--- config.mk ---
export PLATFORM = ihp-sg13g2
export DESIGN_NAME = lock_attempt_supervisor
export DESIGN_NICKNAME = d
export VERILOG_FILES = /design/src/rtl/lock_pkg.sv /design/src/rtl/edge_detect_rise.sv /design/src/rtl/lock_attempt_supervisor.sv
export SDC_FILE = /design/constraint.sdc
export NUM_CORES = 1
export LEC_CHECK = 0
export BUFFER_PORTS_ARGS = -buffer_cell sg13g2_buf_2
export CAP_MARGIN = 20
export CORE_AREA = 20 20 83 86
export CTS_CLUSTER_SIZE = 4
export DETAILED_ROUTE_END_ITERATION = 16
export DIE_AREA = 0 0 103 106
export PLACE_DENSITY_LB_ADDON = 0.3
export SLEW_MARGIN = 20
export SYNTH_ARGS = -nofsm -noshare
export SYNTH_HDL_FRONTEND = slang
export SYNTH_SLANG_ARGS = --single-unit
--- constraint.sdc ---
create_clock -name clk -period 1.32 [get_ports clk]
set_input_delay 0.198 -clock clk [delete_from_list [all_inputs] [get_ports clk]]
set_output_delay 0.198 -clock clk [all_outputs]
set_load 0.1 [all_outputs]
--- src/rtl/lock_pkg.sv ---
// Shared definitions for the six-digit lock datapath.
// Contents:
//   lock_state_t        supervisor state encoding (3 is illegal)
//   *_DEF localparams   default supervisor parameters
//   FAIL_W              width of the consecutive-failure counter
package lock_pkg;

    typedef enum logic [1:0] {
        ST_IDLE     = 2'd0,
        ST_UNLOCKED = 2'd1,
        ST_LOCKOUT  = 2'd2
    } lock_state_t;

    localparam int unsigned MAX_FAIL_DEF       = 3;
    localparam int unsigned UNLOCK_CYCLES_DEF  = 8;
    localparam int unsigned LOCKOUT_CYCLES_DEF = 16;
    localparam int unsigned TW_DEF             = 8;
    localparam int unsigned FAIL_W             = 4;

endpackage

--- src/rtl/edge_detect_rise.sv ---
// Single-bit rising-edge detector.
// Ports:
//   clk     system clock, rising edge
//   clr     asynchronous active-high reset
//   sig     level input (button or strobe)
//   rise_c  combinational one-cycle pulse on a 0->1 transition of sig
// The delayed copy resets to 0, so a sig already high at reset release
// produces a pulse in the first cycle.
module edge_detect_rise (
    input  logic clk,
    input  logic clr,
    input  logic sig,
    output logic rise_c
);

    logic sig_d;

    // Previous-cycle copy of the input
    always_ff @(posedge clk or posedge clr) begin
        if (clr) begin
            sig_d <= 1'b0;
        end else begin
            sig_d <= sig;
        end
    end

    assign rise_c = sig & ~sig_d;

endmodule

--- src/rtl/lock_attempt_supervisor.sv ---
// Attempt supervisor for the six-digit lock: turns judge/match into a timed
// unlock pulse, counts consecutive failures and enforces a timed lockout.
// Ports:
//   clk      system clock, rising edge
//   clr      asynchronous active-high reset
//   judge    attempt request level; an attempt is its rising edge
//   match    compare result, sampled in the attempt cycle
//   relock   force early relock while unlocked
//   unlock   bolt open
//   lockout  attempts blocked
//   alarm    alarm buzzer, same as lockout
//   fail_cnt consecutive failures so far
//   timer    remaining cycles in UNLOCKED/LOCKOUT, 0 in IDLE
//   state    IDLE=0, UNLOCKED=1, LOCKOUT=2
module lock_attempt_supervisor
    import lock_pkg::*;
#(
    parameter int unsigned MAX_FAIL       = MAX_FAIL_DEF,
    parameter int unsigned UNLOCK_CYCLES  = UNLOCK_CYCLES_DEF,
    parameter int unsigned LOCKOUT_CYCLES = LOCKOUT_CYCLES_DEF,
    parameter int unsigned TW             = TW_DEF
) (
    input  logic              clk,
    input  logic              clr,
    input  logic              judge,
    input  logic              match,
    input  logic              relock,
    output logic              unlock,
    output logic              lockout,
    output logic              alarm,
    output logic [FAIL_W-1:0] fail_cnt,
    output logic [TW-1:0]     timer,
    output logic [1:0]        state
);

    localparam logic [TW-1:0]     UNLOCK_LOAD  = TW'(UNLOCK_CYCLES - 1);
    localparam logic [TW-1:0]     LOCKOUT_LOAD = TW'(LOCKOUT_CYCLES - 1);
    localparam logic [FAIL_W-1:0] FAIL_LIMIT   = FAIL_W'(MAX_FAIL);

    logic attempt;

    edge_detect_rise u_judge_edge (
        .clk    (clk),
        .clr    (clr),
        .sig    (judge),
        .rise_c (attempt)
    );

    // Supervisor FSM; status outputs are loaded alongside the state so they
    // are true flops that follow the state register exactly.
    always_ff @(posedge clk or posedge clr) begin
        if (clr) begin
            state    <= ST_IDLE;
            timer    <= '0;
            fail_cnt <= '0;
            unlock   <= 1'b0;
            lockout  <= 1'b0;
            alarm    <= 1'b0;
        end else begin
            case (state)
                ST_IDLE: begin
                    if (attempt && match) begin
                        state    <= ST_UNLOCKED;
                        timer    <= UNLOCK_LOAD;
                        fail_cnt <= '0;
                        unlock   <= 1'b1;
                    end else if (attempt && (fail_cnt + FAIL_W'(1) == FAIL_LIMIT)) begin
                        state    <= ST_LOCKOUT;
                        timer    <= LOCKOUT_LOAD;
                        fail_cnt <= FAIL_LIMIT;
                        lockout  <= 1'b1;
                        alarm    <= 1'b1;
                    end else if (attempt) begin
                        fail_cnt <= fail_cnt + FAIL_W'(1);
                    end
                end

                ST_UNLOCKED: begin
                    // Early relock wins over natural expiry; both end in IDLE.
                    if (relock || (timer == '0)) begin
                        state  <= ST_IDLE;
                        timer  <= '0;
                        unlock <= 1'b0;
                    end else begin
                        timer <= timer - TW'(1);
                    end
                end

                ST_LOCKOUT: begin
                    // Attempts and relock have no effect until the timer runs out.
                    if (timer == '0) begin
                        state    <= ST_IDLE;
                        fail_cnt <= '0;
                        lockout  <= 1'b0;
                        alarm    <= 1'b0;
                    end else begin
                        timer <= timer - TW'(1);
                    end
                end

                default: begin
                    // Illegal encoding: recover to reset values.
                    state    <= ST_IDLE;
                    timer    <= '0;
                    fail_cnt <= '0;
                    unlock   <= 1'b0;
                    lockout  <= 1'b0;
                    alarm    <= 1'b0;
                end
            endcase
        end
    end

endmodule

--- ihp-sg13g2_excerpts/config.mk ---
# From ihp-sg13g2/config.mk (excerpt)
# The design's config.mk overrides what is set with ?=.
export DONT_USE_CELLS += \
sg13g2_lgcp_1 \
sg13g2_sighold \
sg13g2_slgcp_1 \
sg13g2_dfrbp_2
export IO_PLACER_V ?= Metal2
export IO_PLACER_H ?= Metal3
export CORE_MARGIN ?= 17.5
export PLACE_DENSITY ?= 0.65
export MIN_ROUTING_LAYER    ?= Metal2
export MAX_ROUTING_LAYER    ?= Metal5
--- ihp-sg13g2_excerpts/tech.lef ---
# From ihp-sg13g2/lef/sg13g2_tech.lef (excerpt)
LAYER Metal2
  TYPE ROUTING ;
  DIRECTION VERTICAL ;
  PITCH 0.48 ;
  WIDTH 0.20 ;
END Metal2
LAYER Metal3
  TYPE ROUTING ;
  DIRECTION HORIZONTAL ;
  PITCH 0.42 ;
  WIDTH 0.20 ;
END Metal3
LAYER Metal4
  TYPE ROUTING ;
  DIRECTION VERTICAL ;
  PITCH 0.48 ;
  WIDTH 0.20 ;
END Metal4
LAYER Metal5
  TYPE ROUTING ;
  DIRECTION HORIZONTAL ;
  PITCH 0.42 ;
  WIDTH 0.20 ;
END Metal5
# From ihp-sg13g2/lef/sg13g2_stdcell.lef (excerpt)
SITE CoreSite
  CLASS CORE ;
  SIZE 0.48 BY 3.78 ;
END CoreSite
--- ihp-sg13g2_excerpts/setRC.tcl ---
# From ihp-sg13g2/setRC.tcl (excerpt)
# Resistance in kohm and capacitance in pF, per um of wire. Final timing uses extracted values instead.
set_layer_rc -layer Metal2 -resistance 2.53519E-03 -capacitance 1.69121E-04
set_layer_rc -layer Metal3 -resistance 1.54329E-03 -capacitance 1.82832E-04
set_layer_rc -layer Metal4 -resistance 6.31424E-04 -capacitance 1.66454E-04
set_layer_rc -layer Metal5 -resistance 6.84051E-04 -capacitance 8.57431E-05
set_wire_rc -signal -resistance 2.07259E-03 -capacitance 1.73072E-04
set_wire_rc -clock -resistance 2.48603E-03 -capacitance 1.44812E-04
--- ihp-sg13g2_excerpts/cells.lib ---
/* Excerpt of the cell library that the flow read, with its values unchanged. Cells: for some kinds
   of gate, the type with the most total area after synthesis of run 1. Some cells of the worst
   setup path after layout of run 1 are included. Some of that path's arcs have their delay table,
   in full. Other cells, attributes and tables are omitted. */
/* ihp-sg13g2/lib/sg13g2_stdcell_typ_1p20V_25C.lib */
library (sg13g2_stdcell_typ_1p20V_25C) {
  delay_model : table_lookup;
  capacitive_load_unit (1,pf);
  leakage_power_unit : "1pW";
  time_unit : "1ns";
  voltage_unit : "1V";
  nom_temperature : 25;
  nom_voltage : 1.2;
  operating_conditions (sg13g2_stdcell_typ_1p20V_25C) {
    process : 1;
    temperature : 25;
    voltage : 1.2;
  }
  lu_table_template (TIMING_DELAY_7x7ds1) {
    variable_1 : input_net_transition;
    variable_2 : total_output_net_capacitance;
  }
  cell (sg13g2_a21oi_1) {
    area : 9.072;
    cell_leakage_power : 114.477;
    pin (Y) {
      direction : "output";
      function : "!((A1*A2)+B1)";
    }
    pin (A1) {
      direction : "input";
      capacitance : 0.00301392;
    }
    pin (A2) {
      direction : "input";
      capacitance : 0.00304949;
    }
    pin (B1) {
      direction : "input";
      capacitance : 0.00287829;
    }
  }
  cell (sg13g2_dfrbpq_1) {
    area : 48.9888;
    cell_leakage_power : 510.516;
    pin (Q) {
      direction : "output";
      function : "IQ";
    }
    pin (CLK) {
      direction : "input";
      capacitance : 0.00276968;
    }
    pin (D) {
      direction : "input";
      capacitance : 0.00141962;
    }
    pin (RESET_B) {
      direction : "input";
      capacitance : 0.00508666;
    }
    ff (IQ,IQN) {
      clear : "RESET_B'";
      clocked_on : "CLK";
      next_state : "D";
    }
  }
  cell (sg13g2_nor2_1) {
    area : 7.2576;
    cell_leakage_power : 82.9235;
    pin (Y) {
      direction : "output";
      function : "!(A+B)";
    }
    pin (A) {
      direction : "input";
      capacitance : 0.00304068;
    }
    pin (B) {
      direction : "input";
      capacitance : 0.00291906;
    }
  }
  cell (sg13g2_o21ai_1) {
    area : 9.072;
    cell_leakage_power : 126.64;
    pin (Y) {
      direction : "output";
      function : "!((A1+A2)*B1)";
      timing () {
        related_pin : "A1";
        timing_sense : negative_unate;
        timing_type : combinational;
        cell_rise (TIMING_DELAY_7x7ds1) {
          index_1 ("0.0186, 0.0966, 0.174, 0.3294, 0.6408, 1.263, 2.5074");
          index_2 ("0.001, 0.0234, 0.039, 0.0648, 0.108, 0.18, 0.3");
          values ( \
            "0.0668415, 0.223627, 0.330984, 0.508018, 0.804765, 1.29807, 2.12143", \
            "0.0953483, 0.256032, 0.363672, 0.540956, 0.837477, 1.33134, 2.15476", \
            "0.113884, 0.283765, 0.391799, 0.569293, 0.86581, 1.36012, 2.18272", \
            "0.14018, 0.334521, 0.447091, 0.626565, 0.923634, 1.41808, 2.24234", \
            "0.177062, 0.419033, 0.545726, 0.737104, 1.04045, 1.5361, 2.35958", \
            "0.230108, 0.545586, 0.69841, 0.92049, 1.25197, 1.76604, 2.59242", \
            "0.311662, 0.729801, 0.929623, 1.20332, 1.59581, 2.17108, 3.04503" \
          );
        }
      }
    }
    pin (A1) {
      direction : "input";
      capacitance : 0.00337155;
    }
    pin (A2) {
      direction : "input";
      capacitance : 0.0033406;
    }
    pin (B1) {
      direction : "input";
      capacitance : 0.00320963;
    }
  }
  cell (sg13g2_or4_1) {
    area : 14.5152;
    pin (X) {
      direction : "output";
      function : "(A+B+C+D)";
      timing () {
        related_pin : "B";
        timing_sense : positive_unate;
        timing_type : combinational;
        cell_fall (TIMING_DELAY_7x7ds1) {
          index_1 ("0.0186, 0.0966, 0.174, 0.3294, 0.6408, 1.263, 2.5074");
          index_2 ("0.001, 0.0234, 0.039, 0.0648, 0.108, 0.18, 0.3");
          values ( \
            "0.181325, 0.268258, 0.309495, 0.371542, 0.469797, 0.630878, 0.897487", \
            "0.207851, 0.294941, 0.336359, 0.39829, 0.496781, 0.65741, 0.924235", \
            "0.227657, 0.315357, 0.35701, 0.419156, 0.517663, 0.678368, 0.945088", \
            "0.258387, 0.349032, 0.391333, 0.45422, 0.553224, 0.714335, 0.981001", \
            "0.302247, 0.398725, 0.442148, 0.507058, 0.606433, 0.768389, 1.03559", \
            "0.357029, 0.466293, 0.512459, 0.57855, 0.680087, 0.842298, 1.10993", \
            "0.432133, 0.563084, 0.615348, 0.686853, 0.790873, 0.955316, 1.22272" \
          );
        }
      }
    }
    pin (A) {
      direction : "input";
      capacitance : 0.00258785;
    }
    pin (B) {
      direction : "input";
      capacitance : 0.00249715;
    }
    pin (C) {
      direction : "input";
      capacitance : 0.00246439;
    }
    pin (D) {
      direction : "input";
      capacitance : 0.00238229;
    }
  }
}
After elaboration in Yosys (flattened, before gate mapping)

Index checks and enable logic that the tools add are counted.

Memories kept: 0
RAM bits: 0
Latch bits: 0
Register bits after elaboration: 17
Output and inout port bits: 17
Bits in read-only memories: 0

$lt $le $gt $ge: 0
Divide/modulo/power cells: 0
Shift-type cells: 0
$add $sub $neg: 2
Mux-type cells: 22
Equal/unequal tests: 11
Bitwise gates (word level): 4
$mul: 0
Reduce and logical (&&, ||, !) cells: 10

Operators with widths:

| cell                  | number |
|---|---|
| $mux W8               | 4 |
| $pmux W8 S3           | 1 |
| $mux W4               | 4 |
| $ne A2 B2 Y1 const B  | 6 |
| $pmux W4 S3           | 1 |
| $reduce_and A3 Y1     | 3 |
| $logic_not A8 Y1      | 1 |
| $mux W2               | 4 |
| $sub A8 B1 Y8 const B | 1 |
| $pmux W1 S3           | 2 |
| $pmux W2 S3           | 1 |
| $mux W1               | 5 |
| $add A4 B1 Y4 const B | 1 |
| $eq A4 B2 Y1 const B  | 1 |
| $ne A4 B4 Y1 const B  | 1 |
| $reduce_and A4 Y1     | 1 |
| $ne A3 B3 Y1 const B  | 1 |
| $not A1 Y1            | 3 |
| $eq A2 B1 Y1 const B  | 1 |
| $eq A2 B2 Y1 const B  | 1 |
| $logic_and A1 B1 Y1   | 2 |
| $logic_not A2 Y1      | 1 |
| $reduce_and A2 Y1     | 1 |
| $and A1 B1 Y1         | 1 |
| $logic_or A1 B1 Y1    | 1 |

Longest topological paths before layout

Gate-level depths: netlist of run 1.

Word-level depth: 6
Mapped depth: 5
Depth with buffers taken out: 5

By module

A second synthesis of run 1 with hierarchy kept.

Cells, all modules: 118
Area, all modules: 1828.8 sq um

Modules (own cells, without submodules):

| module                  | area each (sq um) | times used | cells an instance | seq. area each (sq um) |
|---|---|---|---|---|
| lock_attempt_supervisor | 1761.6            | 1          | 115               | 783.8 |
| edge_detect_rise        | 67.1              | 1          | 3                 | 49.0 |

Worst setup path after synthesis of run 1

OpenSTA, ideal clock, no wires.

Path kind: reg-to-reg
From: reg timer[0]
To: reg fail_cnt[2]
Setup time: 0.141 ns
Buffers on the path: 0
Arrival time: 1.214 ns
Cell stages (with the launch flop): 6
Required time: 1.179 ns
Path slack: -0.034 ns
Cell sequence: dfrbpq_1 > or4_1 > o21ai_1 > o21ai_1 > o21ai_1 > o21ai_1

Longest elaborated chain between the ends: 3

Ends and longest elaborated chain:

| item                        | line                          | RTL |
|---|---|---|
| from (decl)                 | lock_attempt_supervisor.sv:32 | `output logic [TW-1:0] timer,` |
| from (signal assigned)      | lock_attempt_supervisor.sv:85 | `timer <= timer - TW'(1);` |
| from (signal assigned)      | lock_attempt_supervisor.sv:97 | `timer <= timer - TW'(1);` |
| $logic_not A8 Y1            | lock_attempt_supervisor.sv:91 | `if (timer == '0) begin` |
| $ne A2 B2 Y1 (no line)      | n/a                           |  |
| $reduce_and A3 Y1 (no line) | n/a                           |  |
| to (signal assigned)        | lock_attempt_supervisor.sv:74 | `fail_cnt <= fail_cnt + FAIL_W'(1);` |
| to (decl)                   | lock_attempt_supervisor.sv:31 | `output logic [FAIL_W-1:0] fail_cnt,` |

No other way between the ends.
A chain may end at the register's enable or synchronous reset.

Final worst setup path of run 1

Same ends and word-level chain as after synthesis.

Use of the excerpt's cells after synthesis of run 1

Cells by type:

| library cell     | number | area (sq um) |
|---|---|---|
| dfrbpq_1         | 17     | 832.8 |
| o21ai_1          | 19     | 172.4 |
| nor2_1           | 14     | 101.6 |
| a21oi_1          | 7      | 63.5 |
| or4_1            | 3      | 43.5 |
| other types (21) | 47     | 462.6 |
| total            | 107    | 1676.5 |

Cell delays on the worst setup path of the routed design of run 1

With extracted wires. A load is pins plus wire; the timer also models wire resistance, so a delay can differ from the table's value at that load.

Path kind: reg-to-reg
Launch clock arrival: 0.1954 ns

Arcs:

| library cell | pins     | transitions  | wire delay to the input (ns) | input slew (ns) | fanout | output load (pF) | arc delay (ns) | arrival at the output (ns) |
|---|---|---|---|---|---|---|---|---|
| dfrbpq_2     | CLK -> Q | rise -> fall | 0.0000                       | 0.0549          | 8      | 0.0393           | 0.2361         | 0.4314 |
| or4_1        | B -> X   | fall -> fall | 0.0005                       | 0.0729          | 4      | 0.0200           | 0.2732         | 0.7051 |
| o21ai_1      | A1 -> Y  | fall -> rise | 0.0003                       | 0.0999          | 4      | 0.0176           | 0.2154         | 0.9208 |
| o21ai_1      | B1 -> Y  | rise -> fall | 0.0003                       | 0.2033          | 1      | 0.0058           | 0.0960         | 1.0170 |
| buf_4        | A -> X   | fall -> fall | 0.0000                       | 0.0736          | 4      | 0.0194           | 0.1017         | 1.1188 |
| o21ai_1      | A1 -> Y  | fall -> rise | 0.0002                       | 0.0306          | 1      | 0.0064           | 0.1094         | 1.2284 |
| o21ai_1      | B1 -> Y  | rise -> fall | 0.0001                       | 0.1016          | 1      | 0.0042           | 0.0685         | 1.2970 |

Arrival time: 1.2970 ns
Required time: 1.4014 ns
Path slack: 0.1044 ns

==> results of run 1 <==
layout make-up:
type / count / share of cell area [%]
repair buffers: 25 / 11.5
multi-input cells: 80 / 40.1
inverters: 9 / 2.49
flip-flops and latches: 17 / 42.8
clock inverters: 3 / 0.831
clock buffers: 5 / 2.31
synth_stat cells:
| master | instances | share of area [%] |
|---|---|---|
| o21ai_1 | 19 | 10 |
| dfrbpq_1 | 17 | 50 |
| nor2_1 | 14 | 6.1 |
| inv_1 | 9 | 2.9 |
| a21oi_1 | 7 | 3.8 |
| nand2_1 | 7 | 3.0 |
| and2_1 | 3 | 1.6 |
| nand2b_1 | 3 | 1.6 |
| nor2b_1 | 3 | 1.6 |
| nor3_1 | 3 | 1.6 |
| or4_1 | 3 | 2.6 |
| a221oi_1 | 2 | 1.7 |
| nand4_1 | 2 | 1.3 |
| nor4_2 | 2 | 2.6 |
| or2_1 | 2 | 1.1 |
| a22oi_1 | 1 | 0.65 |
| and3_1 | 1 | 0.76 |
| and4_1 | 1 | 0.87 |
| buf_1 | 1 | 0.43 |
| mux2_1 | 1 | 1.1 |
| mux2_2 | 1 | 1.2 |
| nand2_2 | 1 | 0.65 |
| nand3_1 | 1 | 0.54 |
| nand3b_1 | 1 | 0.76 |
| or2_2 | 1 | 0.65 |
| xor2_1 | 1 | 0.87 |
layer usage:
| metal | part of all wire (%) | routed length (um) |
|---|---|---|
| Metal5 | 0 | 0 |
| Metal3 | 43 | 1390 |
| Metal2 | 55 | 1770 |
| Metal4 | 1.4 | 45 |
sequential cells by signal, indices dropped and copies added (netlist names):
name                cells
alarm                   1
timer                   8
u_judge_edge.sig_d      1
unlock                  1
state                   2
fail_cnt                4
cell families (layout without fill, tap and decap cells):
logic type	Yosys count	after routing	share of synthesized area, %
flops	17	17	49.7
simple gates	48	48	27.4
buf+inv	10	42	3.36
xor+xnor	1	1	0.866
compound gates	29	29	16.4
mux	2	2	2.27
repair_timing:
action                                 4_1_cts  5_1_grt
endpoints found under the hold margin        0        0
setup endpoints to repair                    0        2
gates resized for setup                      0        0
setup buffers                                0        1
where the power goes:
| part | internal (W) | switching (W) |
|---|---|---|
| clock network | 0.0000820 | 0.000123 |
| logic | 0.000318 | 0.000918 |
| registers | 0.000936 | 0.000145 |
path summary, 6_finish.rpt:
| check | from | to | slack [ns] | cells after the start |
|---|---|---|---|---|
| max reg2reg | timer[0]$_DFFE_PP0P_ | fail_cnt[2]$_DFFE_PP0P_ | 0.10 | 6 |
| min reg2reg | unlock$_DFFE_PP0P_ | unlock$_DFFE_PP0P_ | 0.31 | 2 |
| max | timer[0]$_DFFE_PP0P_ | fail_cnt[2]$_DFFE_PP0P_ | 0.10 | 6 |
| min | judge | u_judge_edge.sig_d$_DFF_PP0_ | 0.1 | 1 |
| min in group asynchronous | clr | state[0]$_DFFE_PP0P_ | 0.22 | 2 |
| max in group asynchronous | clr | alarm$_DFFE_PP0P_ | 0.81 | 3 |
through the flow:
| step | instance area [um2] | power, W |
|---|---|---|
| 6_report | 1970 | 0.00252 |
| 5_1_grt | 1970 | 0.00265 |
| 4_1_cts | 1950 | 0.00252 |
| 3_5_place_dp | 1890 | 0.00231 |
| 3_3_place_gp | 1890 | 0.00230 |
| 2_1_floorplan | 1680 | 0.00206 |
critical path: cells and delay by family, from the launching register on:
family	cells	cell delay, ns
flip-flops	1	0.24
AND/OR/NAND/NOR	1	0.27
buffers and inverters	1	0.10
AO/OA/AOI/OAI	4	0.50
==> metrics.txt, run 1 <==
# TYPE chip_impl_metric gauge
chip_impl_info{name="outcome",value="finished, final reports clean"} 1
chip_impl_metric{name="layout.nets",unit=""} 143
chip_impl_metric{name="worst_slack",unit="ns"} 0.104
chip_impl_metric{name="syn2layout_area_growth",unit="%"} 17.2
chip_impl_metric{name="multi_input_area",unit="um2"} 787
chip_impl_metric{name="finalCritPeriodShare",unit="%"} 92.1
chip_impl_info{name="timing.critical_path.to_type",value="register"} 1
chip_impl_metric{name="die_width",unit="um"} 103
chip_impl_metric{name="instances_no_fill",unit=""} 139
chip_impl_metric{name="final_antenna_net_count",unit=""} 0
chip_impl_metric{name="clkLatencyLatePin",unit="ns"} 0.20
chip_impl_metric{name="height_of_the_chip",unit="um"} 106
chip_impl_metric{name="synth.distinct_cells",unit=""} 26
chip_impl_metric{name="floorplan.tapcells",unit=""} 0
chip_impl_metric{name="grt_util_metal3",unit="%"} 6.75
chip_impl_metric{name="grt_max_degree",unit=""} 9
chip_impl_metric{name="drv_cap",unit=""} 0
chip_impl_info{name="path_cells",value="or4_1 > o21ai_1 > o21ai_1 > buf_4 > o21ai_1 > o21ai_1"} 1
chip_impl_metric{name="synth-warning-count",unit=""} 1
chip_impl_metric{name="grt_pass1_vias",unit=""} 855
chip_impl_metric{name="peakVddDrop",unit="uV"} 8000
chip_impl_metric{name="tightestPinTransition",unit="ns"} 0.378
chip_impl_metric{name="fin_util",unit="%"} 52.1
chip_impl_metric{name="postSynthAreaPerCell",unit="um2"} 15.7
chip_impl_metric{name="dieArea",unit="um2"} 10900
chip_impl_metric{name="fanout_violations",unit=""} 0
chip_impl_info{name="startpoint_type",value="register"} 1
chip_impl_metric{name="fin_worst_skew",unit="ns"} 0.00435
chip_impl_metric{name="whs",unit="ns"} 0.0982
chip_impl_metric{name="fmax",unit="MHz"} 823
chip_impl_metric{name="drtIter0Drc",unit=""} 67
chip_impl_metric{name="register_area",unit="um2"} 840
chip_impl_metric{name="wl_per_cell",unit="um"} 23.0
chip_impl_metric{name="clock_sink_count",unit=""} 17
chip_impl_metric{name="slew_margin_rel",unit="%"} 84.9
chip_impl_metric{name="diodes",unit=""} 0
chip_impl_metric{name="worstPathMaxFanout",unit=""} 8
chip_impl_metric{name="critical_path_arrival",unit="ns"} 1.30
chip_impl_metric{name="synth_area",unit="um2"} 1680
chip_impl_metric{name="initial_core_util",unit="%"} 44.4
chip_impl_metric{name="place.detailed.hpwl",unit="mm"} 2.41
chip_impl_metric{name="setup_viol_count_final",unit=""} 0
chip_impl_metric{name="drive_gt1_share",unit="%"} 25.9
chip_impl_metric{name="row_count",unit=""} 16
chip_impl_metric{name="cts.reportedPaths.clkPinSlew",unit="ns"} 0.06
chip_impl_metric{name="slowest_stage_delay_on_critical_path",unit="ns"} 0.27
chip_impl_info{name="min_path_type",value="in -> reg"} 1
chip_impl_metric{name="route.detailed.vias_per_inst",unit=""} 6.19
chip_impl_metric{name="clock_tree.htree_level_count",unit=""} 2
chip_impl_info{name="most_numerous_cell_on_the_critical_path",value="o21ai_1"} 1
chip_impl_metric{name="grtUsagemetal4",unit="%"} 0
chip_impl_info{name="mostFrequentLayoutCell",value="buf_2"} 1
chip_impl_info{name="busiest_layer",value="Metal2"} 1
chip_impl_metric{name="post_synth_inst_count",unit=""} 107
chip_impl_metric{name="dpl.cell_count",unit=""} 130
chip_impl_metric{name="period_needed",unit="ns"} 1.22
chip_impl_metric{name="grt.total_usage",unit="%"} 4.52
chip_impl_metric{name="synth.ff_latch_count",unit=""} 17
chip_impl_metric{name="ports_placed_on_the_boundary",unit=""} 22
chip_impl_info{name="most_frequent_cells_in_the_layout",value="26 x buf_2, 19 x o21ai_1, 14 x nor2_1"} 1
chip_impl_metric{name="timing.final.max_slew_violations",unit=""} 0
chip_impl_metric{name="cts_inserted_buffers",unit=""} 5
chip_impl_metric{name="synthesis.nets",unit=""} 112
chip_impl_metric{name="drt_wl_total",unit="mm"} 3.20
chip_impl_metric{name="power_leakage",unit="nW"} 120
chip_impl_info{name="tritoncts",value="done"} 1
chip_impl_metric{name="grt_pass1_wl",unit="mm"} 5.16
chip_impl_metric{name="core_area",unit="um2"} 3770
chip_impl_info{name="clk_root_buffer_cell",value="buf_2"} 1
chip_impl_metric{name="yosysSeqAreaShare",unit="%"} 49.7
chip_impl_metric{name="cp_data_required_time",unit="ns"} 1.40
chip_impl_metric{name="route.detailed.drc",unit=""} 0
chip_impl_metric{name="finalSetupTns",unit="ns"} 0
chip_impl_metric{name="drt_pre_antenna_iters",unit=""} 4
chip_impl_metric{name="gp_congestion",unit=""} 0.484
chip_impl_metric{name="fillCellCount",unit=""} 234
chip_impl_metric{name="clk_path_buf_depth",unit=""} 2
chip_impl_metric{name="cts_hold_repair.buffers",unit=""} 0
chip_impl_metric{name="port_buffers",unit=""} 21
chip_impl_metric{name="power.density",unit="nW/um2"} 1280
chip_impl_metric{name="grt_overflow",unit=""} 0
chip_impl_info{name="path_class",value="reg -> reg"} 1
chip_impl_metric{name="metal2_usage",unit="%"} 12.1
chip_impl_metric{name="detailed_route_via_count",unit=""} 860
chip_impl_metric{name="hold_viol_final",unit=""} 0
chip_impl_metric{name="dp_worst_setup_slack",unit="ns"} 0.115
chip_impl_metric{name="grt_antenna_before_repair",unit=""} 0
chip_impl_info{name="critical_path.slowest_cell",value="or4_1"} 1
(Power assumes the default switching activity.)
==> run 2: changes to the inputs <==
--- a/config.mk
+++ b/config.mk
@@ -5,7 +5,7 @@
 export SDC_FILE = /design/constraint.sdc
 export NUM_CORES = 1
 export LEC_CHECK = 0
-export BUFFER_PORTS_ARGS = -buffer_cell sg13g2_buf_2
+export BUFFER_PORTS_ARGS = -buffer_cell sg13g2_buf_4
 export CAP_MARGIN = 20
 export CORE_AREA = 20 20 83 86
 export CTS_CLUSTER_SIZE = 4
==> constraint.sdc (replaced) <==
create_clock -name clk -period 1.3 [get_ports clk]
set_input_delay 0.195 -clock clk [delete_from_list [all_inputs] [get_ports clk]]
set_output_delay 0.195 -clock clk [all_outputs]
set_load 0.1 [all_outputs]
==> metrics.txt, run 2 (synthesis results as in run 1) <==
# TYPE chip_impl_metric gauge
chip_impl_info{name="outcome",value="finished, final reports clean"} 1
chip_impl_info{name="most_frequent_cells_in_the_layout",value="21 x buf_4, 19 x o21ai_1, 14 x nor2_1"} 1
chip_impl_metric{name="power_leakage",unit="nW"} 116
chip_impl_metric{name="detailed_route_via_count",unit=""} 889
chip_impl_info{name="startpoint_type",value="register"} 1
chip_impl_metric{name="worstPathMaxFanout",unit=""} 8
chip_impl_metric{name="dpl.cell_count",unit=""} 130
chip_impl_metric{name="diodes",unit=""} 0
chip_impl_metric{name="height_of_the_chip",unit="um"} 106
chip_impl_info{name="timing.critical_path.to_type",value="register"} 1
chip_impl_info{name="min_path_type",value="in -> reg"} 1
chip_impl_metric{name="drv_cap",unit=""} 0
chip_impl_metric{name="finalCritPeriodShare",unit="%"} 88.9
chip_impl_metric{name="layout.nets",unit=""} 144
chip_impl_metric{name="final_antenna_net_count",unit=""} 0
chip_impl_metric{name="floorplan.tapcells",unit=""} 0
chip_impl_metric{name="clk_path_buf_depth",unit=""} 2
chip_impl_metric{name="dieArea",unit="um2"} 10900
chip_impl_metric{name="critical_path_arrival",unit="ns"} 1.22
chip_impl_metric{name="cts_inserted_buffers",unit=""} 5
chip_impl_metric{name="reg2reg_slack",unit="ns"} 0.14
chip_impl_info{name="setup.worst_path.start",value="state[1]$_DFFE_PP0P_"} 1
chip_impl_metric{name="finalSetupTns",unit="ns"} 0
chip_impl_metric{name="grt_antenna_before_repair",unit=""} 0
chip_impl_metric{name="clkLatencyLatePin",unit="ns"} 0.20
chip_impl_metric{name="power",unit="W"} 0.00265
chip_impl_metric{name="route.detailed.drc",unit=""} 0
chip_impl_metric{name="power_switching_share",unit="%"} 45.9
chip_impl_metric{name="syn2layout_area_growth",unit="%"} 24.2
chip_impl_metric{name="fmax",unit="MHz"} 865
chip_impl_metric{name="place.detailed.hpwl",unit="mm"} 2.58
chip_impl_metric{name="tightestPinTransition",unit="ns"} 0.347
chip_impl_metric{name="grt_overflow",unit=""} 0
chip_impl_metric{name="power.density",unit="nW/um2"} 1270
chip_impl_info{name="tritoncts",value="done"} 1
chip_impl_info{name="clk_root_buffer_cell",value="buf_2"} 1
chip_impl_metric{name="row_count",unit=""} 16
chip_impl_metric{name="grt_pass1_vias",unit=""} 911
chip_impl_metric{name="clock_tree.htree_level_count",unit=""} 2
chip_impl_metric{name="clock_sink_count",unit=""} 17
chip_impl_metric{name="drt_pre_antenna_iters",unit=""} 4
chip_impl_info{name="max_flop_register",value="timer"} 1
chip_impl_metric{name="gp_congestion",unit=""} 0.499
chip_impl_metric{name="port_buffers",unit=""} 21
chip_impl_metric{name="fanout_violations",unit=""} 0
chip_impl_metric{name="core_area",unit="um2"} 3770
chip_impl_metric{name="pwr-share-comb",unit="%"} 50.0
chip_impl_metric{name="wl_per_cell",unit="um"} 23.5
chip_impl_metric{name="cts_hold_repair.buffers",unit=""} 0
chip_impl_metric{name="die_width",unit="um"} 103
chip_impl_metric{name="route.detailed.vias_per_inst",unit=""} 6.35
chip_impl_metric{name="ports_placed_on_the_boundary",unit=""} 22
chip_impl_metric{name="p_clk_share",unit="%"} 7.8
chip_impl_metric{name="slew_margin_rel",unit="%"} 86.2
chip_impl_metric{name="drive_gt1_share",unit="%"} 26.4
chip_impl_info{name="hold_path_startpoint",value="judge"} 1
chip_impl_metric{name="seqPwrFrac",unit="%"} 42.2
chip_impl_metric{name="period_needed",unit="ns"} 1.16
chip_impl_info{name="path_class",value="reg -> reg"} 1
chip_impl_metric{name="depth_of_the_most_critical_reg_to_reg_path",unit=""} 5
chip_impl_metric{name="grt.total_usage",unit="%"} 4.67
chip_impl_metric{name="cell_internal_pwr",unit="W"} 0.00144
chip_impl_metric{name="cts.reportedPaths.clkPinSlew",unit="ns"} 0.06
chip_impl_metric{name="cp_data_required_time",unit="ns"} 1.36
chip_impl_metric{name="switchingPower",unit="W"} 0.00122
chip_impl_metric{name="ctsResizeCount",unit=""} 0
chip_impl_metric{name="setup_viol_count_final",unit=""} 0
chip_impl_metric{name="number_of_flip_flops_under_the_largest_register_name",unit=""} 8
chip_impl_metric{name="drtIter0Drc",unit=""} 61
chip_impl_metric{name="drt_wl_total",unit="mm"} 3.29
chip_impl_info{name="worst_r2r_startpoint",value="state[1]$_DFFE_PP0P_"} 1
chip_impl_metric{name="fin_worst_skew",unit="ns"} 0.00836
chip_impl_metric{name="timing.final.max_slew_violations",unit=""} 0
chip_impl_metric{name="peakVddDrop",unit="uV"} 5870
chip_impl_metric{name="grt_pass1_wl",unit="mm"} 5.57
chip_impl_metric{name="hold_viol_final",unit=""} 0
chip_impl_metric{name="instances_no_fill",unit=""} 140
chip_impl_metric{name="initial_core_util",unit="%"} 44.4
chip_impl_info{name="grt_setup_unrepaired",value="no"} 1
chip_impl_info{name="critical_path.endpoint",value="timer[5]$_DFFE_PP0P_"} 1
chip_impl_metric{name="grt_max_degree",unit=""} 9
chip_impl_info{name="layout_top_registers",value="timer: 8 flops, fail_cnt: 4 flops, state: 2 flops"} 1
chip_impl_info{name="rr_endpoint",value="timer[5]$_DFFE_PP0P_"} 1
chip_impl_info{name="mostFrequentLayoutCell",value="buf_4"} 1
-- run 2: changes by cell type in the layout (fill, tap and decap cells not counted) --
cell / previous run / this run
buf_1: 3 / 5
buf_2: 26 / 5
buf_4: 1 / 21
dfrbpq_1: 13 / 11
dfrbpq_2: 4 / 6
-- run 2: per-stage QoR --
step	utilization, %	worst slack, ns	cell area, um2	hold slack, ns
final	55.2	0.145	2080	0.0846
after CTS	54.8	0.0694	2070	0.0755
after global placement	53.2	0.128	2010	0.293
after floorplan	-	0.0126	1690	0.227
after global routing	55.2	0.00537	2080	0.0518
after detailed placement	53.2	0.102	2010	0.295
-- run 2: repair_timing --
action,4_1_cts,5_1_grt
endpoints found under the setup margin,0,1
endpoints found under the hold margin,0,0
setup buffers,0,2
-- run 2: worst max-delay path, cell delays in order (launching register included) --
cell	delay (ns)
dfrbpq_2	0.23
nor2_1	0.13
nand2_2	0.14
o21ai_1	0.32
a22oi_1	0.15
o21ai_1	0.05
-- run 2: how the worst min path moves through the flow --
| stage | cells after the start | to | slack (ns) |
|---|---|---|---|
| finish | 1 | u_judge_edge.sig_d$_DFF_PP0_ | 0.08 |
| detailed placement | 1 | u_judge_edge.sig_d$_DFF_PP0_ | 0.29 |
| CTS | 1 | u_judge_edge.sig_d$_DFF_PP0_ | 0.08 |
| floorplan | 0 | u_judge_edge.sig_d$_DFF_PP0_ | 0.23 |
| global route | 1 | u_judge_edge.sig_d$_DFF_PP0_ | 0.05 |
| global placement | 1 | u_judge_edge.sig_d$_DFF_PP0_ | 0.29 |
-- run 2: layer usage --
layer,GRT usage (%),wire (um),up-vias
Metal5,0,0,-
Metal4,0,61,0
Metal3,7.18,1470,24
Metal2,12.3,1760,414
Metal1,-,-,451
-- run 2: layout make-up --
cell class	count	area, um2
inverter	9	49.0
multi-input combinational	80	787
timing repair buffer	26	341
clock inverter	3	16.3
fill	218	1690
sequential	17	844
clock buffer	5	45.4
-- run 2: power by group through the flow --
stage          combinational [W]  clock (W)  sequential [W]
4_1_cts                  0.00132   0.000214         0.00112
5_1_grt                  0.00141   0.000242         0.00114
6_report                 0.00133   0.000207         0.00112
3_5_place_dp             0.00132          0         0.00113
3_3_place_gp             0.00131          0         0.00112
2_1_floorplan           0.000460          0         0.00164
==> run 3: changes to the inputs <==
--- a/config.mk
+++ b/config.mk
@@ -8,6 +8,7 @@
 export BUFFER_PORTS_ARGS = -buffer_cell sg13g2_buf_4
 export CAP_MARGIN = 20
 export CORE_AREA = 20 20 83 86
+export CTS_BUF_LIST = sg13g2_buf_16
 export CTS_CLUSTER_SIZE = 4
 export DETAILED_ROUTE_END_ITERATION = 16
 export DIE_AREA = 0 0 103 106
==> metrics.txt, run 3 (synthesis results as in run 1) <==
# TYPE chip_impl_metric gauge
chip_impl_info{name="outcome",value="finished, final reports clean"} 1
chip_impl_metric{name="drt_pre_antenna_iters",unit=""} 4
chip_impl_metric{name="drtIter0Drc",unit=""} 83
chip_impl_info{name="path_cells",value="or4_1 > o21ai_1 > o21ai_1 > o21ai_1 > o21ai_1"} 1
chip_impl_info{name="clk_root_buffer_cell",value="buf_16"} 1
chip_impl_metric{name="grt.total_usage",unit="%"} 4.68
chip_impl_metric{name="power.density",unit="nW/um2"} 1420
chip_impl_metric{name="fin_worst_skew",unit="ns"} 0.00175
chip_impl_metric{name="slew_margin_rel",unit="%"} 85.8
chip_impl_metric{name="syn2layout_area_growth",unit="%"} 34.2
chip_impl_metric{name="grt_pass1_wl",unit="mm"} 5.57
chip_impl_metric{name="p_clk_share",unit="%"} 23.6
chip_impl_metric{name="detailed_route_via_count",unit=""} 881
chip_impl_info{name="layout_top_registers",value="timer: 8 flops, fail_cnt: 4 flops, state: 2 flops"} 1
chip_impl_metric{name="height_of_the_chip",unit="um"} 106
chip_impl_info{name="tritoncts",value="done"} 1
chip_impl_metric{name="route.detailed.drc",unit=""} 0
chip_impl_metric{name="drive_gt1_share",unit="%"} 26.8
chip_impl_metric{name="finalCritPeriodShare",unit="%"} 93.6
chip_impl_metric{name="core_area",unit="um2"} 3770
chip_impl_metric{name="ctsResizeCount",unit=""} 0
chip_impl_info{name="startpoint_type",value="register"} 1
chip_impl_metric{name="peakVddDrop",unit="uV"} 7640
chip_impl_info{name="grt_setup_unrepaired",value="no"} 1
chip_impl_metric{name="cts.reportedPaths.clkPinSlew",unit="ns"} 0.02
chip_impl_metric{name="cts_setup_buffers",unit=""} 0
chip_impl_metric{name="port_buffers",unit=""} 21
chip_impl_metric{name="slowest_stage_delay_on_critical_path",unit="ns"} 0.28
chip_impl_metric{name="row_count",unit=""} 16
chip_impl_info{name="path_class",value="reg -> reg"} 1
chip_impl_metric{name="tightestPinTransition",unit="ns"} 0.357
chip_impl_metric{name="grt_pass1_vias",unit=""} 911
chip_impl_metric{name="critical_path_arrival",unit="ns"} 1.23
chip_impl_metric{name="wl_per_cell",unit="um"} 23.7
chip_impl_metric{name="clk_path_buf_depth",unit=""} 2
chip_impl_info{name="timing.critical_path.to_type",value="register"} 1
chip_impl_metric{name="setup_viol_count_final",unit=""} 0
chip_impl_metric{name="cts_inserted_buffers",unit=""} 5
chip_impl_metric{name="route.detailed.vias_per_inst",unit=""} 6.38
chip_impl_metric{name="die_width",unit="um"} 103
chip_impl_metric{name="finalSetupTns",unit="ns"} 0
chip_impl_metric{name="layout.nets",unit=""} 142
chip_impl_metric{name="power_switching_share",unit="%"} 39.9
chip_impl_metric{name="switchingPower",unit="W"} 0.00128
chip_impl_metric{name="power",unit="W"} 0.00319
chip_impl_metric{name="period_needed",unit="ns"} 1.22
chip_impl_metric{name="pwr-share-comb",unit="%"} 41.2
chip_impl_metric{name="hold_viol_final",unit=""} 0
chip_impl_metric{name="diodes",unit=""} 0
chip_impl_info{name="min_path_type",value="in -> reg"} 1
chip_impl_metric{name="fmax",unit="MHz"} 821
chip_impl_metric{name="initial_core_util",unit="%"} 44.4
chip_impl_info{name="most_frequent_cells_in_the_layout",value="21 x buf_4, 19 x o21ai_1, 14 x nor2_1"} 1
chip_impl_metric{name="clock_tree.htree_level_count",unit=""} 2
chip_impl_metric{name="fanout_violations",unit=""} 0
chip_impl_metric{name="gp_congestion",unit=""} 0.499
chip_impl_info{name="most_numerous_cell_on_the_critical_path",value="o21ai_1"} 1
chip_impl_info{name="mostFrequentLayoutCell",value="buf_4"} 1
chip_impl_metric{name="cell_internal_pwr",unit="W"} 0.00192
chip_impl_metric{name="dieArea",unit="um2"} 10900
chip_impl_metric{name="seqPwrFrac",unit="%"} 35.2
chip_impl_metric{name="floorplan.tapcells",unit=""} 0
chip_impl_info{name="critical_path.slowest_cell",value="or4_1"} 1
chip_impl_metric{name="grt_overflow",unit=""} 0
chip_impl_metric{name="place.detailed.hpwl",unit="mm"} 2.58
chip_impl_metric{name="final_antenna_net_count",unit=""} 0
chip_impl_metric{name="timing.final.max_slew_violations",unit=""} 0
chip_impl_metric{name="clkLatencyLatePin",unit="ns"} 0.13
chip_impl_metric{name="grt_antenna_before_repair",unit=""} 0
chip_impl_metric{name="whs",unit="ns"} 0.158
chip_impl_metric{name="number_of_flip_flops_under_the_largest_register_name",unit=""} 8
chip_impl_info{name="max_flop_register",value="timer"} 1
chip_impl_metric{name="clock_sink_count",unit=""} 17
chip_impl_metric{name="ports_placed_on_the_boundary",unit=""} 22
chip_impl_metric{name="worstPathMaxFanout",unit=""} 8
chip_impl_metric{name="drt_wl_total",unit="mm"} 3.28
chip_impl_metric{name="cp_data_required_time",unit="ns"} 1.31
chip_impl_metric{name="drv_cap",unit=""} 0
chip_impl_metric{name="power_leakage",unit="nW"} 112
chip_impl_metric{name="cts_hold_repair.buffers",unit=""} 0
chip_impl_metric{name="grt_max_degree",unit=""} 9
-- run 3: layout make-up --
type,count,area (um2)
multi-input cells,80,787
flip-flops and latches,17,844
fillers,203,1520
clock inverters,3,16.3
clock buffers,5,227
inverters,9,49.0
repair buffers,24,327
-- run 3: final timing paths --
path                                       from                           end  slack (ns)  cells past startpoint
max reg2reg                timer[0]$_DFFE_PP0P_       fail_cnt[2]$_DFFE_PP0P_        0.08                      5
min reg2reg                  unlock$_DFFE_PP0P_            unlock$_DFFE_PP0P_        0.31                      2
max                        timer[0]$_DFFE_PP0P_       fail_cnt[2]$_DFFE_PP0P_        0.08                      5
min                                       judge  u_judge_edge.sig_d$_DFF_PP0_        0.16                      1
max in group asynchronous                   clr          timer[4]$_DFFE_PP0P_        0.70                      3
min in group asynchronous                   clr          state[0]$_DFFE_PP0P_        0.31                      2
-- run 3: metrics by stage --
step / utilization (%) / worst slack (ns) / instance area [um2] / instances
final: 59.6 / 0.0827 / 2250 / 138
after floorplan: - / 0.0126 / 1690 / 107
after global placement: 53.2 / 0.128 / 2010 / 130
after global routing: 59.6 / 0.0147 / 2250 / 138
after CTS: 59.6 / 0.0905 / 2250 / 138
after detailed placement: 53.2 / 0.102 / 2010 / 130
-- run 3: worst max-delay path, delay by kind of cell (launching register included) --
family          cells  cell delay (ns)
compound gates      4             0.60
flops               1             0.22
simple gates        1             0.28
-- run 3: routing by layer --
metal / wire [um] / GRT usage (%)
Metal5: 0 / 0
Metal4: 87 / 0
Metal3: 1450 / 6.91
Metal2: 1740 / 12.7
-- run 3: power groups by stage --
stage	sequential [W]	combinational (W)	clock, W
after floorplan	0.00164	0.000460	0
final	0.00112	0.00132	0.000754
after CTS	0.00113	0.00132	0.000761
after detailed placement	0.00113	0.00132	0
after global placement	0.00112	0.00131	0
after global routing	0.00115	0.00140	0.000791
